## config.mk

```make
export PLATFORM = ihp-sg13g2
export DESIGN_NAME = hazard_scoreboard
export DESIGN_NICKNAME = d
export VERILOG_FILES = /design/src/rtl/hazard_pkg.sv /design/src/rtl/dest_pipe.sv /design/src/rtl/hazard_scoreboard.sv
export SDC_FILE = /design/constraint.sdc
export NUM_CORES = 1
export LEC_CHECK = 0
export ABC_AREA = 1
export BUFFER_PORTS_ARGS = -buffer_cell sg13g2_buf_4
export CAP_MARGIN = 10
export CORE_ASPECT_RATIO = 1.25
export CORE_MARGIN = 20
export CORE_UTILIZATION = 41
export CTS_CLUSTER_SIZE = 7
export DETAILED_ROUTE_END_ITERATION = 8
export GPL_ROUTABILITY_DRIVEN = 0
export HOLD_SLACK_MARGIN = 0.08
export MAX_ROUTING_LAYER = Metal4
export PLACE_DENSITY = 0.6
export REMOVE_ABC_BUFFERS = 1
export SLEW_MARGIN = 20
export SYNTH_ARGS = -nofsm -noshare
export SYNTH_HDL_FRONTEND = slang
export SYNTH_SLANG_ARGS = --single-unit
export TNS_END_PERCENT = 50
```

## constraint.sdc

```tcl
create_clock -name clk -period 1.8 [get_ports clk]
set_input_delay 0.09 -clock clk [delete_from_list [all_inputs] [get_ports clk]]
set_output_delay 0.09 -clock clk [all_outputs]
set_load 0.02 [all_outputs]
```

## src/rtl/hazard_pkg.sv

```systemverilog
// Shared types and defaults for the issue-stage hazard scoreboard.
// The in-flight entry record is shared by the destination pipe and the compare logic.
package hazard_pkg;

    localparam int DEFAULT_ADDR_W = 5;
    localparam int DEFAULT_CNT_W  = 16;

    typedef struct packed {
        logic                      valid;
        logic [DEFAULT_ADDR_W-1:0] rd;
        logic                      reg_w;
    } entry_t;

    localparam entry_t BUBBLE = entry_t'('0);

endpackage

```

## src/rtl/dest_pipe.sv

```systemverilog
// Shift register of in-flight destination entries, EX at index 0 and WB at the top.
// Every entry is visible so the scoreboard can compare against all stages at once.
module dest_pipe
    import hazard_pkg::*;
#(
    parameter int NUM_STAGES = 3
) (
    input  logic                     clk,
    input  logic                     rst_n,
    input  entry_t                   in_entry,
    output entry_t [NUM_STAGES-1:0]  pipe
);

    always_ff @(posedge clk) begin
        if (!rst_n) begin
            for (int i = 0; i < NUM_STAGES; i++) begin
                pipe[i] <= BUBBLE;
            end
        end else begin
            // NOTE: non-blocking so each stage takes its neighbour's pre-edge value, not the freshly shifted one.
            pipe[0] <= in_entry;
            for (int i = 1; i < NUM_STAGES; i++) begin
                pipe[i] <= pipe[i-1];
            end
        end
    end

endmodule

```

## src/rtl/hazard_scoreboard.sv

```systemverilog
// RAW interlock for the 5-stage R-type CPU: stalls ID while any source has a pending
// write in EX..WB, injects bubbles, and drives the register-file write port from WB.
module hazard_scoreboard
    import hazard_pkg::*;
#(
    parameter int NUM_STAGES = 3,
    parameter int ADDR_W     = DEFAULT_ADDR_W,
    parameter int CNT_W      = DEFAULT_CNT_W
) (
    input  logic              clk,
    input  logic              rst_n,
    input  logic              id_valid,
    input  logic [ADDR_W-1:0] id_rs_addr,
    input  logic [ADDR_W-1:0] id_rt_addr,
    input  logic [ADDR_W-1:0] id_rd_addr,
    input  logic              id_reg_w,
    output logic              id_ready,
    output logic              stall,
    output logic              ex_valid,
    output logic [ADDR_W-1:0] ex_rd_addr,
    output logic              ex_reg_w,
    output logic [ADDR_W-1:0] wb_rd_addr,
    output logic              wb_reg_w,
    output logic [CNT_W-1:0]  issue_cnt,
    output logic [CNT_W-1:0]  stall_cnt
);

    entry_t [NUM_STAGES-1:0] pipe;
    entry_t                  in_entry;
    logic                    hazard;
    logic                    issue;

    // The WB entry is included: the RF writes at the end of WB, so ID would read the stale value.
    always_comb begin
        // NOTE: default first so the search loop cannot infer a latch.
        hazard = 1'b0;
        for (int i = 0; i < NUM_STAGES; i++) begin
            if (pipe[i].valid && pipe[i].reg_w &&
                (pipe[i].rd == id_rs_addr || pipe[i].rd == id_rt_addr)) begin
                hazard = 1'b1;
            end
        end
    end

    assign issue    = id_valid && !hazard;
    assign stall    = id_valid && hazard;
    assign id_ready = !hazard;

    // Masking reg_w for $0 keeps it from ever matching and from ever reaching the RF port.
    always_comb begin
        in_entry = BUBBLE;
        if (issue) begin
            in_entry.valid = 1'b1;
            in_entry.rd    = id_rd_addr;
            in_entry.reg_w = id_reg_w && (id_rd_addr != '0);
        end
    end

    dest_pipe #(
        .NUM_STAGES (NUM_STAGES)
    ) u_dest_pipe (
        .clk      (clk),
        .rst_n    (rst_n),
        .in_entry (in_entry),
        .pipe     (pipe)
    );

    assign ex_valid   = pipe[0].valid;
    assign ex_rd_addr = pipe[0].rd;
    assign ex_reg_w   = pipe[0].reg_w;
    assign wb_rd_addr = pipe[NUM_STAGES-1].rd;
    assign wb_reg_w   = pipe[NUM_STAGES-1].reg_w;

    always_ff @(posedge clk) begin
        if (!rst_n) begin
            issue_cnt <= '0;
            stall_cnt <= '0;
        end else begin
            if (issue && issue_cnt != '1) begin
                issue_cnt <= issue_cnt + CNT_W'(1);
            end
            if (stall && stall_cnt != '1) begin
                stall_cnt <= stall_cnt + CNT_W'(1);
            end
        end
    end

endmodule

```

# After elaboration in Yosys (flattened, before gate mapping)
# Index checks and enable logic that the tools add are counted.
classes:
  n_reduce_logical: 17
  eq_ne: 8
  muxes: 4
  add_sub_neg: 2
ops:
  columns: ["cell", "count"]
  rows:
  - ["16-bit by 1-bit adder with 16-bit output (second input constant)", 2]
  - ["16-bit inequality test (second input constant)", 2]
  - ["5-bit == test", 6]
  - ["1-bit logical AND", 11]
  - ["7-bit 2-to-1 mux", 1]
  - ["5-bit nonzero test", 1]
  - ["1-bit logical OR", 3]
  - ["1-bit 2-to-1 mux", 3]
  - ["2-bit AND reduction", 1]
  - ["1-bit logical NOT", 1]
totals:
  word_cells: 42
  inputBits: 19
  ff_bits: 53

# Depth between registers and ports, before layout
# Gate-level depths: netlist of run 1.
depth:
  depth_word: 9
  depth_mapped: 16
  depth_no_buf: 15

# Hierarchy
# From an unflattened synthesis of run 1, not the netlist that was laid out.
unflattened:
  hier_cells: 377
  area_unflattened_um2: 5557.5
modules_own_cells:
  columns: ["module", "area_per_inst_um2", "seq_area_each_um2", "n_inst", "cells_per_inst"]
  rows:
  - ["hazard_scoreboard", 4207.6, 1567.6, 1, 311]
  - ["dest_pipe", 1349.9, 1028.8, 1, 66]

# Least setup slack after synthesis of run 1
# Ideal clock, no wire load.
synth_path:
  kind: "reg2reg"
  start: "reg issue_cnt[0]"
  end: "reg issue_cnt[9]"
  path_stages_with_launch: 13
  synth_period_minus_slack_ps: 1544
  required_ps: 1680
  setup_ps: 120
  setup_slack_ps: 256
  arrival_time_ps: 1424
  path_buffers: 2
  path_cell_list: "dfrbpq_1 nand2_2 nor3_2 nand4_1 nor3_2 nand4_1 nor3_2 nand3_1 buf_4 buf_16 nand3_1 nand2_1 nor2_1"
synth_via:
  elab_chain_cells: 2
  word_cells_on_any_way: 3
  cone_classes: "1 x add/sub; 1 x eq/ne; 1 x reduce/logical"
synth_lines:
  columns: ["element", "line", "source"]
  rows:
  - ["start, declared", "hazard_scoreboard.sv:24", "output logic [CNT_W-1:0] issue_cnt,"]
  - ["start signal, assigned", "hazard_scoreboard.sv:80", "issue_cnt <= issue_cnt + CNT_W'(1);"]
  - ["branches (longest 2 deep; another with 16-bit by 1-bit adder with 16-bit output)", null, null]
# Parallel ways; which one is timed is not known.
# A chain may end at the register's enable or synchronous reset.

# Final worst setup path of run 1
layout_path:
  start: "reg stall_cnt[1]"
  end: "reg stall_cnt[11]"
layout_via:
  elab_chain_cells: 2
  word_cells_on_any_way: 3
  cone_classes: "1 x add/sub; 1 x eq/ne; 1 x reduce/logical"
layout_lines:
  columns: ["element", "line", "source"]
  rows:
  - ["start, declared", "hazard_scoreboard.sv:25", "output logic [CNT_W-1:0] stall_cnt"]
  - ["start signal, assigned", "hazard_scoreboard.sv:83", "stall_cnt <= stall_cnt + CNT_W'(1);"]
  - ["branches (longest 2 deep; another with 16-bit by 1-bit adder with 16-bit output)", null, null]
# Parallel ways; which one is timed is not known.

==> reports/metrics.cfg, run 1 <==
[run_status]
status=finished clean

[route]
num_vias=2477
firstDrtPassIters=4
drc=0
routed_wl_mm=10.1
post_drt_wl_per_cell_um=19.4
drtAntennaViolNets=0
dr.first_iter.drc_count=102
via_per_inst=4.77

[synth]
yosysSeqAreaShare_pct=48.7
synth_area_leader_cell=dfrbpq_1
ys_seq_elements=53
synthTopCellsByArea=dfrbpq_1, nand2_1, xnor2_1
post_synth_num_cell_types=26
yosys_warnings=1
synth_cells=356
synth_top_area_share_pct=48.7
netlist_area_sq_um=5330
avgSynthCellArea_sq_um=15.0

[global_routing]
grt_pass1_vias=2536
grt_use_total_pct=8.17
grt_pass1_wl_mm=15.7
grt_overflow=0
antenna_found_initial=0
grt_start_max_net_pins=9

[floorplan]
row_count=33
fp.dieW_um=142
ioPinCount=66
dieArea_sq_um=23800
core-area_sq_um=12700
initial_core_util_pct=42.0
tapCellCount=0
die_h_um=168

[layout]
layout_commonest_cell=buf_4
fin_util_pct=55.7
syn_to_final_growth_pct=32.6
drive_gt1_share_pct=20.8
fillCellCount=754
multi_input_area_sq_um=2260
layout_common_cells=buf_4, nand2_1, tiehi
seq_area_sq_um=2600
fin_cells=519
antenna_cells=0
nets=537

[pwr]
ir_drop_v=0.00917
leakage_nw=380
power_density_nw_per_um2=315

[clocking]
ctsLongestPathBuffers=2
worstSkewPairLatency_ns=0.24
cts_buffers=9
cts-htree-levels=3
cts_tree=done
clock-root-buffer=buf_4
cts_sinks=53
clkTransAtPathRegs_ns=0.05

[worst_setup_path]
rr_worst_depth=20
path_class=flip-flop to flip-flop
critPathArrivalTime_ns=1.83
critPathMaxFanout=4
required_ns=1.92
endpoint_kind=flip-flop
crit_path_start_kind=flip-flop

[sta]
relSlewSlack_pct=91.4
rsz0062_at_grt=yes
hold_viol_final=0
fin_crit_sh_pct=95.2
setup_viol_count_final=0
drv_fanout=0
maxSlewViolCount=0
tightest_slew_ns=0.217
finalWorstPathRequiredPeriod_ns=1.71
fmax_mhz=584
fin_skew_ns=0.00514

[job]
maxCapViolations=0

[worst_hold_path]
hold_path_class=input pin to flip-flop
hold_depth=4

[placement]
dpl.cell_count=475
io_buffers=65
hpwl_mm=7.91

==> cells in the mapped netlist, drive strengths merged <==
master,number
buf,20
nand4,5
xnor2,23
nand2b,6
nor2,40
a22oi,1
nand2,67
dfrbpq,53
a21oi,25
tiehi,1
nor3,9
xor2,13
nor4,2
and2,3
nor2b,12
inv,45
o21ai,4
nand3,27
==> what timing repair did <==
item / CTS / global route
hold endpoints to repair: 11 / 0
setup endpoints to repair: 0 / 16
hold buffers: 7 / 0
setup buffers: 0 / 25
gates resized for setup: 0 / 12
==> registers in the layout (all words and copies together), names as in the netlist <==
name / flops
issue_cnt: 16
u_dest_pipe.pipe: 21
stall_cnt: 16
==> power by group <==
part | internal [mW] | switching, mW
clock network | 0.189 | 0.252
registers | 1.61 | 0.0112
logic | 0.0784 | 0.0853
==> stage by stage <==
stage | setup WS (ns) | total power, mW | area, sq um | setup TNS (ns) | hold WS, ns
6_report | 0.0862 | 2.23 | 7070 | 0 | 0.195
5_1_grt | -0.0622 | 2.31 | 7070 | -0.179 | 0.203
4_1_cts | 0.0148 | 2.25 | 6860 | 0 | 0.194
3_5_place_dp | 0.0338 | 1.79 | 6600 | 0 | 0.251
3_3_place_gp | 0.118 | 1.79 | 6600 | 0 | 0.249
2_1_floorplan | -0.0467 | 1.72 | 5480 | -0.381 | 0.169
==> cell type report <==
| type | count | share of cell area [%] |
|---|---|---|
| Timing Repair Buffer | 119 | 20.2 |
| Tie cell | 53 | 5.44 |
| Sequential cell | 53 | 36.8 |
| Inverter | 45 | 3.51 |
| Clock buffer | 9 | 1.85 |
| Clock inverter | 3 | 0.231 |
| Multi-Input combinational cell | 237 | 32.0 |
==> critical path, stage by stage, from the launching register on <==
cell,delay (ns)
dfrbpq_2,0.21
nand2_2,0.07
nor2_2,0.08
nand2_2,0.07
nor2b_2,0.07
nand2_2,0.06
nor2b_2,0.06
nand2_1,0.06
nor2_2,0.07
nand3_1,0.14
buf_1,0.10
buf_1,0.06
buf_1,0.06
buf_1,0.07
buf_1,0.07
buf_1,0.06
buf_1,0.06
buf_1,0.07
nor2_1,0.06
nor2_1,0.04
nor2_1,0.05
==> layer usage <==
layer | global-route usage (%) | wire length, um | vias up
Metal1 | - | - | 1417
Metal2 | 16.4 | 5960 | 1020
Metal3 | 8.01 | 3710 | 40
Metal4 | 0.116 | 388 | 0
Metal5 | - | 0 | -
==> kinds of logic (layout without fill, tap and decap cells) <==
logic type      Yosys count  after routing  synth area share, %
xor+xnor                 36             36                 9.80
other cells               1             53                0.136
flops                    53             53                 48.7
compound gates           30             30                 5.14
simple gates            171            171                 27.2
buf+inv                  65            176                 9.08
==> path summary, 6_finish.rpt <==
check                                         start  slack [ns]                    to
worst min register to register  u_dest_pipe.pipe[7]        0.27  u_dest_pipe.pipe[14]
worst max register to register         stall_cnt[1]        0.09         stall_cnt[11]
worst min-delay path                       id_valid        0.19   u_dest_pipe.pipe[6]
worst max-delay path                   stall_cnt[1]        0.09         stall_cnt[11]
Note: power is estimated with default switching activity, not from simulation.
==> run 2, diff against run 1 <==
- CORE_MARGIN: 20 -> 18
- clock period: 1.8 -> 2 ns (I/O delays scaled with it)
==> run 2 against run 1 <==
Against the previous run:
- global-route usage grew 0.41 points
- core utilization decreased by 1.7 points
- clock power shrank 9.5%
- critical path type unchanged
- largest cell class unchanged
- largest power group unchanged
==> reports/metrics.cfg, run 2 (same netlist as run 1, synthesis figures left out) <==
[run_status]
status=finished clean

[floorplan]
initial_core_util_pct=42.0  ; unchanged
die_h_um=164  ; -2.4%
core-area_sq_um=12700  ; unchanged
tapCellCount=0  ; unchanged
ioPinCount=66  ; unchanged
dieArea_sq_um=22600  ; -5.1%
fp.dieW_um=138  ; -2.8%
row_count=33  ; unchanged

[clocking]
ctsLongestPathBuffers=2  ; unchanged
clkTransAtPathRegs_ns=0.05  ; about the same
cts_sinks=53  ; unchanged
cts_tree=done
clock-root-buffer=buf_4
worstSkewPairLatency_ns=0.24  ; about the same
cts-htree-levels=3  ; unchanged
cts_buffers=9  ; unchanged

[sta]
hold_viol_final=0  ; unchanged
drv_fanout=0  ; unchanged
tightest_slew_ns=0.219  ; +0.00272 ns
layout_setup_ws_ns=0.243  ; +0.157 ns
setup_viol_count_final=0  ; unchanged
fin_crit_sh_pct=87.8  ; -7.4 points
maxSlewViolCount=0  ; unchanged
fmax_mhz=569  ; -2.4%
finalWorstPathRequiredPeriod_ns=1.76  ; +0.0430 ns
fin_skew_ns=0.00763  ; +0.00250 ns
relSlewSlack_pct=91.3  ; -0.11 points

[route]
drc=0  ; unchanged
firstDrtPassIters=4  ; unchanged
dr.first_iter.drc_count=80  ; -22%
drtAntennaViolNets=0  ; unchanged
post_drt_wl_per_cell_um=19.4  ; about the same
via_per_inst=4.86  ; +1.8%
routed_wl_mm=9.58  ; -4.8%
num_vias=2399  ; -3.1%

[layout]
layout_commonest_cell=buf_4
drive_gt1_share_pct=19.8  ; -0.97 points
syn_to_final_growth_pct=28.6
fillCellCount=749  ; -0.66%
largest_reg_flops=21  ; unchanged
layout_common_cells=buf_4, nand2_1, dfrbpq_1, tiehi, inv_1
regMostFlops=u_dest_pipe.pipe
antenna_cells=0  ; unchanged
post-route-cell-area_sq_um=6860  ; -3.1%
largestRegisters=u_dest_pipe.pipe x21, issue_cnt x16, stall_cnt x16
nets=512  ; -4.7%

[worst_setup_path]
critPathMaxFanout=8  ; +4
crit_path_start_kind=flip-flop
endpoint_kind=flip-flop
rrSetupSlack_ns=0.24  ; +0.16 ns
path_class=flip-flop to flip-flop
required_ns=2.12  ; +0.20 ns
critPathArrivalTime_ns=1.87  ; +0.04 ns

[pwr]
leakage_nw=395  ; +3.9%
power.total_mw=2.00  ; -10%
power_density_nw_per_um2=292  ; -7.3%
ir_drop_v=0.00253  ; -72%

[global_routing]
grt_pass1_vias=2432  ; -4.1%
grt_use_total_pct=8.58  ; +0.41 points
antenna_found_initial=0  ; unchanged
grt_overflow=0  ; unchanged
grt_start_max_net_pins=9  ; unchanged
grt_pass1_wl_mm=15.5  ; -1.3%

[placement]
io_buffers=65  ; unchanged
placed_area_sq_um=6540  ; -0.88%
hpwl_mm=7.66  ; -3.2%
dp_slack_ns=0.0890  ; +0.0551 ns

[worst_hold_path]
hold_path_class=input pin to flip-flop

[job]
maxCapViolations=0  ; unchanged

[run 2: worst paths after layout]
path	cells past startpoint	start	end
hold / removal	5	id_valid	stall_cnt[4]
setup reg to reg	12	issue_cnt[1]	issue_cnt[6]
hold reg to reg	2	u_dest_pipe.pipe[13]	u_dest_pipe.pipe[20]
setup / recovery	12	issue_cnt[1]	issue_cnt[6]
[run 2: power by group]
part | internal [mW] | switching [mW] | total (mW)
combinational | 0.0682 | 0.0730 | 0.141
sequential | 1.45 | 0.0116 | 1.46
clock | 0.171 | 0.229 | 0.400
total | 1.69 | 0.314 | 2.00
[run 2: cell type report]
| class | count | area [sq um] | area share (%) |
|---|---|---|---|
| sequential | 53 | 2600 | 37.9 |
| clock buffer | 9 | 131 | 1.90 |
| tie | 53 | 385 | 5.61 |
| multi-input combinational | 237 | 2250 | 32.8 |
| clock inverter | 3 | 16.3 | 0.238 |
| inverter | 45 | 249 | 3.62 |
| timing repair buffer | 94 | 1240 | 18.0 |
[run 2: metal layers]
metal,wire (um),up-vias,GRT usage (%),share of wire (%)
Metal3,3690,26,8.37,39
Metal1,-,1373,-,-
Metal4,124,0,0,1.3
Metal5,0,-,-,0
Metal2,5760,1000,17.5,60
[run 2: repair_timing]
item / 4_1_cts / 5_1_grt
setup buffers: 0 / 7
hold buffers: 7 / 0
endpoints found under the setup margin: 0 / 28
endpoints found under the hold margin: 9 / 0
resized for setup: 0 / 1
[run 2: stage by stage]
stage | utilization (%) | TNS [ns] | hold WS [ns] | cells
floorplan | - | 0 | 0.179 | 388
global placement | 51.5 | 0 | 0.253 | 468
detailed placement | 51.5 | 0 | 0.258 | 468
CTS | 53.6 | 0 | 0.184 | 487
global route | 54.0 | -0.00788 | 0.211 | 494
finish | 54.0 | 0 | 0.187 | 494
[run 2: critical path: stages (launching register included)]
cell and delay [ns]:
dfrbpq_1 0.24, nand2_2 0.10, nor3_2 0.12, nand4_1 0.19, nor3_2 0.14, nand4_1 0.23, nor3_2 0.15, nand3_1 0.11
buf_4 0.11, buf_4 0.09, nand2_1 0.05, nand2_1 0.05, a21oi_1 0.06
==> run 3, diff against run 2 <==
==> constraint.sdc (replaced) <==
create_clock -name clk -period 1.9 [get_ports clk]
set_input_delay 0.19 -clock clk [delete_from_list [all_inputs] [get_ports clk]]
set_output_delay 0.19 -clock clk [all_outputs]
set_load 0.02 [all_outputs]
==> run 3 against run 2 <==
Against the previous run:
- cell area decreased by 1.5%
- clock skew decreased by 0.00094 ns
- clock-buffer cell count unchanged
- cell count decreased by 1.2%
- critical path depth unchanged
==> reports/metrics.cfg, run 3 (same netlist as run 1, synthesis figures left out) <==
[floorplan]
die_h_um=164  ; unchanged
ioPinCount=66  ; unchanged
row_count=33  ; unchanged
core-area_sq_um=12700  ; unchanged
tapCellCount=0  ; unchanged
fp.dieW_um=138  ; unchanged
dieArea_sq_um=22600  ; unchanged
initial_core_util_pct=42.0  ; unchanged

[sta]
rsz0062_at_grt=yes
hold_viol_final=0  ; unchanged
tightest_slew_ns=0.204  ; -0.0154 ns
drv_fanout=0  ; unchanged
setup_viol_count_final=0  ; unchanged
maxSlewViolCount=0  ; unchanged
fin_crit_sh_pct=89.3  ; +1.5 points
fmax_mhz=589  ; +3.6%
fin_skew_ns=0.00669  ; -0.000938 ns
finalWorstPathRequiredPeriod_ns=1.70  ; -0.0602 ns
relSlewSlack_pct=91.9  ; +0.61 points

[layout]
layout_commonest_cell=buf_4
nets=506  ; -1.2%
antenna_cells=0  ; unchanged
post-route-cell-area_sq_um=6760  ; -1.5%
drive_gt1_share_pct=20.9  ; +1.1 points
largestRegisters=u_dest_pipe.pipe x21, issue_cnt x16, stall_cnt x16
largest_reg_flops=21  ; unchanged
syn_to_final_growth_pct=26.7
fin_cells=488  ; -1.2%
regMostFlops=u_dest_pipe.pipe
layout_common_cells=buf_4, nand2_1, tiehi

[route]
post_drt_wl_per_cell_um=19.5  ; +0.71%
num_vias=2378  ; -0.88%
via_per_inst=4.87  ; +0.34%
dr.first_iter.drc_count=83  ; +3.8%
firstDrtPassIters=4  ; unchanged
drtAntennaViolNets=0  ; unchanged
drc=0  ; unchanged
metal3WireLength_mm=3.74  ; +1.3%
metal4_length_um=110  ; -11%
wl_metal2_mm=5.68  ; -1.4%
routed_wl_mm=9.53  ; -0.51%

[worst_setup_path]
required_ns=2.01  ; -0.11 ns
critPathArrivalTime_ns=1.80  ; -0.07 ns
endpoint_kind=flip-flop
crit_slowest_cell=dfrbpq_1
crit_path_start_kind=flip-flop
cp_cell_sequence=nand2_2, nor3_2, nand4_1, nor3_2, nand4_1, nor3_2, nand3_1, buf_2, buf_1, nand2_2, nand2_2, a21oi_1
path_class=flip-flop to flip-flop
critPathMaxFanout=8  ; unchanged
slowest_delay_ns=0.24  ; about the same

[clocking]
ctsLongestPathBuffers=2  ; unchanged
clkTransAtPathRegs_ns=0.05  ; about the same
cts_sinks=53  ; unchanged
cts_tree=done
cts-htree-levels=3  ; unchanged
cts_buffers=9  ; unchanged
clock-root-buffer=buf_4
worstSkewPairLatency_ns=0.23  ; about the same

[placement]
placed_area_sq_um=6540  ; about the same
dpl.cell_count=469  ; +0.21%
hpwl_mm=7.77  ; +1.5%
io_buffers=65  ; unchanged

[global_routing]
grt_overflow=0  ; unchanged
grt_pass1_vias=2440  ; +0.33%
antenna_found_initial=0  ; unchanged
grt_use_total_pct=8.55  ; -0.031 points
grt_start_max_net_pins=9  ; unchanged
grt_pass1_wl_mm=15.4  ; -0.79%

[worst_hold_path]
hold_path_class=input pin to flip-flop

[pwr]
power_density_nw_per_um2=310  ; +6.2%
leakage_nw=396  ; +0.29%
ir_drop_v=0.00276  ; +9.2%

[run_status]
status=finished clean

[job]
maxCapViolations=0  ; unchanged

## run 3: final timing paths
check                                    startpoint                   end  slack [ns]  cells past startpoint
worst min register to register  u_dest_pipe.pipe[7]  u_dest_pipe.pipe[14]        0.27                      2
worst max-delay path                   issue_cnt[0]          issue_cnt[8]        0.20                     12
worst max register to register         issue_cnt[0]          issue_cnt[8]        0.20                     12
worst min-delay path                  id_rd_addr[4]   u_dest_pipe.pipe[5]        0.11                      2
## run 3: power by group
part           internal [mW]  switching, mW
Clock                  0.180          0.237
Sequential              1.52         0.0122
Combinational         0.0649         0.0751
Total                   1.77          0.324
## run 3: critical path, delay by kind of cell, from the launching register on
kind / cells / cell delay, ns
flip-flops: 1 / 0.24
buffers and inverters: 2 / 0.24
AO/OA/AOI/OAI: 1 / 0.07
AND/OR/NAND/NOR: 9 / 1.03
## run 3: final cells by class
class                   count  area [sq um]
clock buffers               9           131
clock inverters             3          16.3
fillers                   769          5930
inverters                  45           249
multi-input cells         237          2250
flip-flops and latches     53          2600
tie cells                  53           385
repair buffers             88          1130
## run 3: repair_timing
action / in CTS / in global routing
setup buffers: 0 / 6
hold buffers: 0 / 1
resized for setup: 0 / 8
endpoints found under the setup margin: 0 / 24
endpoints found under the hold margin: 0 / 1
## run 3: routing by layer
| metal | global-route usage (%) | share of wire [%] | up-vias |
|---|---|---|---|
| Metal4 | 0 | 1.2 | 0 |
| Metal1 | - | - | 1356 |
| Metal2 | 17.6 | 60 | 997 |
| Metal3 | 8.22 | 39 | 25 |
| Metal5 | - | 0 | - |
## run 3: stage by stage
step / utilization [%] / setup WS [ns] / total power [mW] / hold WS (ns) / TNS, ns
floorplan: - / 0.0533 / 1.63 / 0.245 / 0
global placement: 51.5 / 0.220 / 1.70 / 0.253 / 0
detailed placement: 51.5 / 0.168 / 1.70 / 0.254 / 0
CTS: 52.6 / 0.141 / 2.11 / 0.0959 / 0
global route: 53.2 / -0.000650 / 2.17 / 0.0807 / -0.00115
finish: 53.2 / 0.203 / 2.09 / 0.111 / 0
